==> src/rtl/parking_occupancy_display.sv <==
// Parking occupancy counter with a two-digit multiplexed 7-segment display.
// Optional overflow/underflow alarm: enabled by defining PARKING_OVERFLOW_ALARM_EN.
module parking_occupancy_display #(
    parameter int unsigned CAPACITY     = 15,
    parameter int unsigned REFRESH_DIV  = 4,
    parameter int unsigned ALARM_CYCLES = 500
) (
    input  logic       clk,
    input  logic       rst_n,
    input  logic       s,
    input  logic       r,
    output logic [6:0] count,
    output logic       full,
    output logic       empty,
    output logic [6:0] seg,
    output logic [1:0] an,
    output logic       alarm
);

    localparam logic [6:0] CAP      = 7'(CAPACITY);
    localparam logic [7:0] REF_LAST = 8'(REFRESH_DIV - 1);

    logic [6:0] r_count;
    logic [7:0] r_refresh;
    logic [1:0] r_an;

    logic       w_inc;
    logic       w_dec;
    logic       w_viol;
    logic [3:0] w_tens;
    logic [3:0] w_units;
    logic [6:0] w_tens_x10;

    function automatic logic [6:0] seg_pattern(input logic [3:0] d);
        logic [6:0] p;
        case (d)
            4'd0:    p = 7'b0111111;
            4'd1:    p = 7'b0000110;
            4'd2:    p = 7'b1011011;
            4'd3:    p = 7'b1001111;
            4'd4:    p = 7'b1100110;
            4'd5:    p = 7'b1101101;
            4'd6:    p = 7'b1111101;
            4'd7:    p = 7'b0000111;
            4'd8:    p = 7'b1111111;
            4'd9:    p = 7'b1101111;
            default: p = 7'b0000000;
        endcase
        return p;
    endfunction

    // Simultaneous s and r cancel each other and are never a violation.
    assign w_inc  = s & ~r & (r_count != CAP);
    assign w_dec  = r & ~s & (r_count != 7'd0);
    assign w_viol = (s & ~r & (r_count == CAP)) | (r & ~s & (r_count == 7'd0));

    always_ff @(posedge clk) begin
        if (!rst_n) begin
            r_count <= 7'd0;
        end else if (w_inc) begin
            r_count <= r_count + 7'd1;
        end else if (w_dec) begin
            r_count <= r_count - 7'd1;
        end
    end

    always_ff @(posedge clk) begin
        if (!rst_n) begin
            r_refresh <= 8'd0;
            r_an      <= 2'b01;
        end else if (r_refresh == REF_LAST) begin
            r_refresh <= 8'd0;
            r_an      <= {r_an[0], r_an[1]};
        end else begin
            r_refresh <= r_refresh + 8'd1;
        end
    end

    // Tens by threshold compare (count <= 99), units by subtraction.
    always_comb begin
        w_tens = 4'd0;
        for (int i = 1; i <= 9; i++) begin
            if (r_count >= 7'(10 * i)) begin
                w_tens = 4'(i);
            end
        end
    end

    assign w_tens_x10 = 7'(w_tens) * 7'd10;
    assign w_units    = 4'(r_count - w_tens_x10);

    always_comb begin
        if (!rst_n) begin
            seg = seg_pattern(4'd0);
        end else if (r_an == 2'b10) begin
            seg = (w_tens == 4'd0) ? 7'b0000000 : seg_pattern(w_tens);
        end else begin
            seg = seg_pattern(w_units);
        end
    end

    assign count = r_count;
    assign an    = r_an;
    assign full  = rst_n & (r_count == CAP);
    assign empty = ~rst_n | (r_count == 7'd0);

`ifdef PARKING_OVERFLOW_ALARM_EN
    localparam logic [15:0] ALARM_LEN = 16'(ALARM_CYCLES);

    logic [15:0] r_alarm_timer;
    logic        r_alarm;

    // Timer holds the remaining high cycles including the current one.
    always_ff @(posedge clk) begin
        if (!rst_n) begin
            r_alarm_timer <= 16'd0;
            r_alarm       <= 1'b0;
        end else if (w_viol) begin
            r_alarm_timer <= ALARM_LEN;
            r_alarm       <= 1'b1;
        end else if (r_alarm_timer != 16'd0) begin
            r_alarm_timer <= r_alarm_timer - 16'd1;
            r_alarm       <= (r_alarm_timer != 16'd1);
        end else begin
            r_alarm       <= 1'b0;
        end
    end

    assign alarm = r_alarm;
`else
    logic w_unused_viol;
    assign w_unused_viol = w_viol;
    assign alarm         = 1'b0;
`endif

endmodule
==> config.mk <==
export PLATFORM = ihp-sg13g2
export DESIGN_NAME = parking_occupancy_display
export DESIGN_NICKNAME = d
export VERILOG_FILES = /design/src/rtl/parking_occupancy_display.sv
export SDC_FILE = /design/constraint.sdc
export NUM_CORES = 1
export LEC_CHECK = 0
export BUFFER_PORTS_ARGS = -buffer_cell sg13g2_buf_2
export CELL_PAD_IN_SITES_DETAIL_PLACEMENT = 1
export CELL_PAD_IN_SITES_GLOBAL_PLACEMENT = 1
export CORE_MARGIN = 22
export CORE_UTILIZATION = 46
export CTS_BUF_LIST = sg13g2_buf_8
export CTS_CLUSTER_DIAMETER = 60
export DETAILED_ROUTE_END_ITERATION = 10
export PLACE_DENSITY_LB_ADDON = 0.1
export REMOVE_ABC_BUFFERS = 1
export SYNTH_ARGS = -nofsm -noshare
export SYNTH_HDL_FRONTEND = slang
export SYNTH_SLANG_ARGS = --single-unit
==> constraint.sdc <==
create_clock -name clk -period 1.9 [get_ports clk]
set_clock_uncertainty 0.1 [all_clocks]
set_input_delay 0.19 -clock clk [delete_from_list [all_inputs] [get_ports clk]]
set_output_delay 0.19 -clock clk [all_outputs]
set_load 0.005 [all_outputs]
Word level (Yosys, flattened, before mapping)
Memory sizes are Yosys's and may differ from the RTL's.
Index checks and enable logic that the tools add are counted.
Word-level totals
  register bits after elaboration: 17
  bits in read-only memories: 224
  input port bits: 4
  output and inout bits: 19
  memories kept: 2
Operators by class
  add/sub/neg operators: 4
  multipliers: 1
  order comparisons: 9
  equality and inequality tests: 4
  muxes and demuxes: 14
  bitwise logic cells: 9
  reduce and logical (&&, ||, !) cells: 5
Memories
  (no name shown): words 16, bits a word 7, read ports 1, clocked after Yosys merged registers in 0, wr ports 0, RTL line 36  | case (d)
  (no name shown): words 16, bits a word 7, read ports 1, clocked after Yosys merged registers in 0, wr ports 0, RTL line 36
Operators with widths (number)
  2-to-1 mux 7 bit: 5
  2-to-1 mux 4 bit: 8
  >= comparator 7 x 6 -> 1 bit, second input constant: 3
  >= comparator 7 bit, second input constant: 3
  >= comparator 7 x 5 -> 1 bit, second input constant: 2
  adder 8 x 1 -> 8 bit, second input constant: 1
  == test 8 x 2 -> 1 bit, second input constant: 1
  adder 7 x 1 -> 7 bit, second input constant: 1
  == test 7 x 4 -> 1 bit, second input constant: 1
  >= comparator 7 x 4 -> 1 bit, second input constant: 1
  logical NOT 7 bit: 1
  != test 7 x 4 -> 1 bit, second input constant: 1
  nonzero test 7 bit: 1
  subtractor 7 x 1 -> 7 bit, second input constant: 1
  bitwise AND 1 bit: 5
  logical NOT 4 bit: 1
  multiplier 4 x 3 -> 3 bit, second input constant: 1
  subtractor 4 bit: 1
  NOT 1 bit: 3
  == test 2 bit, second input constant: 1
  nonzero test 2 bit: 1
  OR reduction 2 bit: 1
  2-to-1 mux 1 bit: 1
  OR 1 bit: 1

Depth between registers and ports, before layout
Gate-level depths: netlist of run 1.
An unclocked memory read counts as a cell.
  depth after elaboration: 15
  depth in mapped cells: 10
  depth with buffers taken out: 7

Worst setup path before layout of run 1
No wires, ideal clock.
  path type: reg2out
  start: register r_count[2] (netlist: count[2])
  end: output seg[3]
  arrival: 1.261 ns
  path slack: 0.349 ns
  stages on the path, launching flop included: 10
  path buffers: 2
  cells stage by stage: dfrbpq_1 -> buf_8 -> and2_1 -> buf_4 -> a221oi_1 -> nor3_1 -> nor4_2 -> xor2_1 -> and4_1 -> a221oi_1
Between the ends
  word-level cells in the longest chain between the ends: 15
RTL lines
  start: declaration: RTL line 23  | logic [6:0] r_count;
  start signal: assignment: RTL line 61  | r_count <= r_count + 7'd1;
  start signal: assignment: RTL line 63  | r_count <= r_count - 7'd1;
  >= comparator 7 x 4 -> 1 bit: RTL line 83  | if (r_count >= 7'(10 * i)) begin
  2-to-1 mux 1 bit: RTL line 83
  2-to-1 mux 4 bit (8 in a row): RTL line 83
  multiplier 4 x 3 -> 3 bit: RTL line 89  | assign w_tens_x10 = 7'(w_tens) * 7'd10;
  subtractor 4 bit: RTL line 90  | assign w_units = 4'(r_count - w_tens_x10);
  memory read (16 x 7 bit)
  2-to-1 mux 7 bit *: RTL line 95  | end else if (r_an == 2'b10) begin
  2-to-1 mux 7 bit *: RTL line 93  | if (!rst_n) begin
  end: declaration: RTL line 15  | output logic [6:0] seg,
Every way passes the cells marked *; elsewhere a longest branch is shown, timed or not.

Final worst setup path of run 1
Same ends and word-level chain as after synthesis.

==> impl_results.md, run 1 <==
- Result of the run: completed
- Crit path kind: reg2out
- Gate count after technology mapping: roughly 270
- Proportion of layout cells with a drive suffix above 1: 0.175
- Number of diodes: 0
- Cell taking the most area after synthesis: dfrbpq_1
- Internal portion of total power: ~0.83 mW
- Num Clock Sinks: 17
- Hold Slack: between 100 and 150 ps
- Leakage power: 141 nW
- Initial standard-cell utilization of the core: 0.487
- Maximum buffer depth of the clock tree: 2
- Most common cell in the synthesized netlist: nor2_1
- Number of maximum-capacitance violations: 0
- Global route overflow: 0
- Highest ir drop seen on vdd: 2580 uV
- Total clock buffers created by CTS: 5
- Kind of end point of the critical path: output pin
- Final hold violations: 0
- CP Max Fanout: 7
- Final Max Slew Viols: 0
- Final Non-Filler Cells: approximately 340
- Mean post-synth cell area: 12.1 um^2
- Post-route clock period utilization: 0.979
- Clock share of power: 0.273
- Clock insertion delay at the later pin of the skew report: around 140 ps
- Pins over their fanout limit: 0
- Inst Count DP: ~330
- Clock root cell: buf_8
- Number of storage elements in the synthesis netlist: 17
- Routability Congestion: 0.497
- Highest achievable clock rate: between 500 and 600 MHz
- Ys flop type: dfrbpq_1
- Vias per cell: about 6.2
- Core area: 0.00663 mm^2
- Via count of the routed design: around 2.1k
- Switching power as a share of total power: 0.240
- Number of violations reported at the end of detailed-routing iteration 0: around 100
- Number of nets with antenna violations after detailed routing: 0
- Top Metal Used: Metal4
- Number of warnings reported in the yosys synthesis log: 1
- First-pass GRT wire length: between 10000 and 15000 um
- Ports placed on the boundary: 23
- Leading cell types by total area after synthesis: dfrbpq_1 (26%), o21ai_1 (8.4%), nor2_1 (7.2%), and2_1 (5.6%), a21oi_1 (4.2%)
- Clock transition time at the flip-flop clock pins of the worst setup and hold paths: ~30 ps
- Area overhead of the layout relative to synthesis: 24.5%
- Die height: 128 um
- Fin crit period: ~1900 ps
- Endpoint required time on the critical path: about 1600 ps
- Data arrival, critical path: 1570 ps
- Area of placed instances: 0.00367 mm^2
- TritonCTS clock tree: done
- Routed length on Metal2: 4550 um
- Number of nets in the layout: ~350
- Placement Rows: 21
- Detailed Route WL: 8590 um
- Sum of Metal4 wire segment lengths after detailed routing: ~240 um
- Pre-antenna DRT Iters: 4
- Overall power after layout: approximately 1.1 mW
- Die ar.: 0.0163 mm^2
- Summed area of non-filler cells in the final layout: roughly 0.0040 mm^2
- Setup TNS: 0 ps
- Number of H-tree branching levels: 2
- Share of synthesized area occupied by flip-flops and latches: 0.258
- Count of different cell masters after synthesis: 32
- Width of the die: roughly 130 um
- Reg power frac: 0.473
- Post-DP HPWL: 6510 um
- Final setup violation count: 0
- Power share of the combinational group: 0.254
- Netlist area before placement: 0.00323 mm^2
- Type of the tightest min-delay check: in2reg
- Power density over the cells: 273 mW/mm^2
- Setup crit start kind: register
- Initial antenna violation count: 0
- Fraction of post-synthesis cell area in the top cell type by area: 0.258
- Residual DRC count: 0
- # Taps: 0
- Largest net degree at the start of global routing: 9
- Via count of the first global-routing pass: 2086
- Relative slew slack: 0.914
- Reported net switching power: 0.263 mW
- Transition time at the pin with the least slew margin: approximately 220 ps
- Total global routing track utilization: 0.0693
- Metal3 layer wire length in the routed design: 3800 um
- Most instantiated cells after synthesis: nor2_1 (32), o21ai_1 (30), and2_1 (20), dfrbpq_1 (17)
- Average detailed-routed wire length per instance: 25.0 um
- Port-buffer cells: 21
## metrics by stage
| step | setup slack, ps | utilization |
|---|---|---|
| 6_report | 40.2 | 0.606 |
| 5_1_grt | -32.8 | 0.606 |
| 4_1_cts | 3.52 | 0.577 |
| 3_5_place_dp | 103 | 0.554 |
| 3_3_place_gp | 141 | 0.554 |
| 2_1_floorplan | 101 | - |
## worst max-delay path, cell delays in order (launching register included)
cell and delay (ps):
dfrbpq_2 210, buf_8 90, xor2_1 90, a221oi_1 210, nor3_2 100, nor4_2 190
buf_1 120, xor2_1 110, and4_1 170, a221oi_1 40, buf_2 100
## flip-flops by register name (all words and copies together) (netlist names)
signal,count
an,2
r_refresh,8
count,7
## repair_timing
action,in CTS,in global routing
hold buffers,0,0
pin swaps,1,5
setup endpoints to repair,6,6
setup buffers,1,5
gates resized for setup,5,35
## power groups by stage
stage	clock network, mW	registers [mW]	logic (mW)
2_1_floorplan	0	0.533	0.137
3_5_place_dp	0	0.520	0.247
3_3_place_gp	0	0.519	0.243
6_report	0.299	0.518	0.278
4_1_cts	0.303	0.516	0.252
5_1_grt	0.315	0.520	0.307
## layout by cell type (no fill, tap or decap), types with 4 or more instances in the layout
| master | count |
|---|---|
| nand2b_1 | 4 |
| inv_1 | 12 |
| buf_4 | 4 |
| dfrbpq_1 | 13 |
| xor2_1 | 9 |
| nor2_1 | 29 |
| nor3_1 | 11 |
| xnor2_1 | 9 |
| nand2_1 | 14 |
| a21oi_1 | 15 |
| buf_2 | 28 |
| a21o_1 | 7 |
| tiehi | 17 |
| nand3_1 | 13 |
| o21ai_1 | 30 |
| buf_8 | 9 |
| buf_1 | 36 |
| nor4_1 | 5 |
| a22oi_1 | 9 |
| nor2b_1 | 11 |
| nor2b_2 | 4 |
| a221oi_1 | 7 |
| and2_1 | 19 |
| dfrbpq_2 | 4 |
## final timing paths
kind / from / endpoint / slack, ps / cells past startpoint
max: count[2] / seg[3] / 40 / 10
min: rst_n / count[0] / 140 / 2
max reg2reg: count[2] / count[1] / 400 / 9
min reg2reg: r_refresh[0] / r_refresh[0] / 180 / 1
## area by class of cell
class	count	area (um^2)
fillers	520	2610
multi-input cells	216	2180
flip-flops and latches	17	840
repair buffers	72	668
tie cells	18	131
clock buffers	5	118
inverters	12	70.8
clock inverters	3	16.3
## layer usage
metal / vias up / global-route usage
Metal1: 1069 / -
Metal4: 0 / 0
Metal5: - / 0
Metal2: 1006 / 0.180
Metal3: 45 / 0.107
## cells by family (layout without fill, tap and decap cells)
family	after synthesis	count (layout)	synth area share
AND/OR/NAND/NOR	128	128	0.350
AO/OA/AOI/OAI	68	68	0.216
multiplexers	2	2	0.0112
buffers and inverters	32	92	0.0793
XOR/XNOR	18	18	0.0810
flip-flops	17	17	0.258
other	2	18	0.00450
Note: power is estimated with default switching activity, not from simulation.
==> inputs of run 2 (changes only) <==
--- a/config.mk
+++ b/config.mk
@@ -9,12 +9,12 @@
 export CELL_PAD_IN_SITES_DETAIL_PLACEMENT = 1
 export CELL_PAD_IN_SITES_GLOBAL_PLACEMENT = 1
 export CORE_MARGIN = 22
-export CORE_UTILIZATION = 46
+export CORE_UTILIZATION = 50
 export CTS_BUF_LIST = sg13g2_buf_8
 export CTS_CLUSTER_DIAMETER = 60
 export DETAILED_ROUTE_END_ITERATION = 10
 export PLACE_DENSITY_LB_ADDON = 0.1
-export REMOVE_ABC_BUFFERS = 1
+export SETUP_SLACK_MARGIN = 0.5
 export SYNTH_ARGS = -nofsm -noshare
 export SYNTH_HDL_FRONTEND = slang
 export SYNTH_SLANG_ARGS = --single-unit
==> constraint.sdc (replaced) <==
create_clock -name clk -period 2.2 [get_ports clk]
set_clock_uncertainty 0.1 [all_clocks]
set_input_delay 0.22 -clock clk [delete_from_list [all_inputs] [get_ports clk]]
set_output_delay 0.22 -clock clk [all_outputs]
set_load 0.005 [all_outputs]
==> run 2 against run 1 <==
Total power shrank 12%. Sequential cell count unchanged. Combinational power fell by 8.3%. Global-route usage up 2.4 points. Utilization rose by 5.7 points. Critical endpoint is now seg[2]. Largest cell class unchanged.
==> impl_results.md, run 2 (synthesized netlist as in run 1, its figures left out) <==
- Fill cell instance count of the final layout: 481 (-7.5%)
- Number of maximum-capacitance violations: 0 (unchanged)
- Total clock buffers created by CTS: 5 (unchanged)
- Metal4 routing resource usage after global routing: 0.00306 (+0.00306)
- Maximum buffer depth of the clock tree: 2 (unchanged)
- Result of the run: completed
- Metal3 layer wire length in the routed design: 3980 um (+4.6%)
- Final Max Slew Viols: 0 (unchanged)
- Residual DRC count: 0 (unchanged)
- Setup crit start kind: register
- Cells along the critical path: buf_8 > o21ai_1 > buf_2 > a21oi_2 > or2_1 > a221oi_1 > buf_2 > nand3_1 > o21ai_1 > nand3_1 > buf_2
- Total global routing track utilization: 0.0933 (+0.0240)
- Global-route track usage on Metal2: 0.265 (+0.0850)
- Vias per cell: 6.69 (+8.2%)
- Die height: 124 um (-2.7%)
- Number of nets with antenna violations after detailed routing: 0 (unchanged)
- Crit path kind: reg2out
- Metal3 track demand over resource in global routing: 0.124 (+0.0176)
- Via count of the routed design: 2374 (+12%)
- Area overhead of the layout relative to synthesis: 30.7%
- Number of H-tree branching levels: 2 (unchanged)
- Pins over their fanout limit: 0 (unchanged)
- Die ar.: 0.0155 mm^2 (-5.3%)
- Overall power after layout: 0.966 mW (-12%)
- Reported net switching power: 0.246 mW (-6.5%)
- Reg with most FFs: r_refresh
- Hold bufs inserted after CTS: 0 (unchanged)
- Most common library cell in the layout ignoring fill and taps: buf_1
- Clock share of power: 0.269 (-0.004)
- Switching power as a share of total power: 0.255 (+0.0145)
- Data arrival, critical path: 1550 ps (-20 ps)
- Number of flip-flops in the largest register: 8 (unchanged)
- # Taps: 0 (unchanged)
- Post-route clock period utilization: 0.848
- Leading cell types in the layout, fill and taps excluded: buf_1 (40), buf_2 (32), o21ai_1 (30)
- Number of diodes: 0 (unchanged)
- RSZ-0062 raised after global routing: yes
- Clock root cell: buf_8
- Final hold violations: 0 (unchanged)
- Sum of Metal4 wire segment lengths after detailed routing: 1010 um (+330%)
- Largest net degree at the start of global routing: 9 (unchanged)
- TritonCTS clock tree: done
- Num Clock Sinks: 17 (unchanged)
- Initial standard-cell utilization of the core: 0.507 (+0.0204)
- Most Crowded Layer GR: Metal2
- Number of nets in the layout: 358 (+3.5%)
- Clock insertion delay at the later pin of the skew report: 140 ps (about the same)
- Kind of cell adding the most delay to the critical path: buffers and inverters
- Average detailed-routed wire length per instance: 29.1 um (+16%)
- Initial antenna violation count: 0 (unchanged)
- Power share of the combinational group: 0.264 (+0.010)
- Endpoint required time on the critical path: 1880 ps (+270 ps)
- Relative slew slack: 0.875 (-0.0393)
- Leakage power: 115 nW (-19%)
- Ports placed on the boundary: 23 (unchanged)
- Proportion of layout cells with a drive suffix above 1: 0.214 (+0.0392)
- Type of the tightest min-delay check: reg2reg
- CP Max Fanout: 7 (unchanged)
- Kind of end point of the critical path: output pin
- Worst Path Buf+Inv: 4 (+1)
- Number of violations reported at the end of detailed-routing iteration 0: 209 (+100%)
- Via count of the first global-routing pass: 2305 (+10%)
- Detailed Route WL: 10300 um (+20%)
- Highest ir drop seen on vdd: 3330 uV (+29%)
- Port-buffer cells: 21 (unchanged)
- First-pass GRT wire length: 16200 um (+25%)
- Pre-antenna DRT Iters: 4 (unchanged)
- Dominant cell type by count on the critical path: buf_2
- Cell with the largest stage delay on the worst path: dfrbpq_2
- Global route overflow: 0 (unchanged)
- Routed length on Metal2: 5340 um (+17%)
- Routability Congestion: 0.505 (+1.6%)
- Fin crit period: 1870 ps
- Power density over the cells: 229 mW/mm^2 (-16%)
- Placement Rows: 21 (unchanged)
- Maximum cell stage delay along the critical path: 200 ps (about the same)
- Post-DP HPWL: 6410 um (-1.6%)
- Internal portion of total power: 0.720 mW (-14%)
- Clock transition time at the flip-flop clock pins of the worst setup and hold paths: 30 ps (about the same)
- Highest achievable clock rate: ~540 MHz
- Final setup violation count: 0 (unchanged)
- Reg power frac: 0.467 (-0.006)
- Core area: 0.00636 mm^2 (-4.0%)
- Setup TNS: 0 ps (unchanged)
- Width of the die: 124 um (-2.7%)
- Transition time at the pin with the least slew margin: 314 ps (+98.5 ps)
run 2: power groups by stage:
stage                     sequential [mW]  clock (mW)  combinational (mW)
final                               0.451       0.260               0.255
after detailed placement            0.450           0               0.210
after global routing                0.452       0.275               0.275
after CTS                           0.449       0.269               0.237
after global placement              0.449           0               0.205
after floorplan                     0.447           0               0.145
run 2: area by class of cell:
cell class	count	area, um^2	area share
multi-input cells	216	2200	0.523
flip-flops and latches	17	844	0.200
repair buffers	84	836	0.198
tie cells	18	131	0.0310
clock buffers	5	118	0.0280
inverters	12	68.9	0.0163
clock inverters	3	16.3	0.00387
run 2: what timing repair did:
item	CTS	global route
cloned	0	0
setup buffers	29	2
resized for setup	53	4
pin swaps	18	2
setup endpoints to repair	7	7
run 2: through the flow:
stage          utilization  setup slack [ps]  instance area, um^2  hold WS [ps]  cells
6_report             0.663               334                 4220           200    355
3_3_place_gp         0.563               276                 3580           179    316
2_1_floorplan            -               619                 3340           163    283
4_1_cts              0.659               437                 4190           201    353
5_1_grt              0.663               237                 4220           208    355
3_5_place_dp         0.563               231                 3580           194    316
run 2: path summary, 6_finish.rpt:
kind / startpoint / to / slack [ps] / cells after the start
setup / recovery: count[4] / seg[2] / 330 / 11
hold / removal: r_refresh[0] / r_refresh[0] / 200 / 1
setup reg to reg: count[0] / count[1] / 750 / 8
hold reg to reg: r_refresh[0] / r_refresh[0] / 200 / 1
run 2: layer usage:
| layer | vias up | share of wire |
|---|---|---|
| Metal1 | 1089 | - |
| Metal2 | 1139 | 0.52 |
| Metal3 | 146 | 0.38 |
| Metal4 | 0 | 0.098 |
| Metal5 | - | 0 |
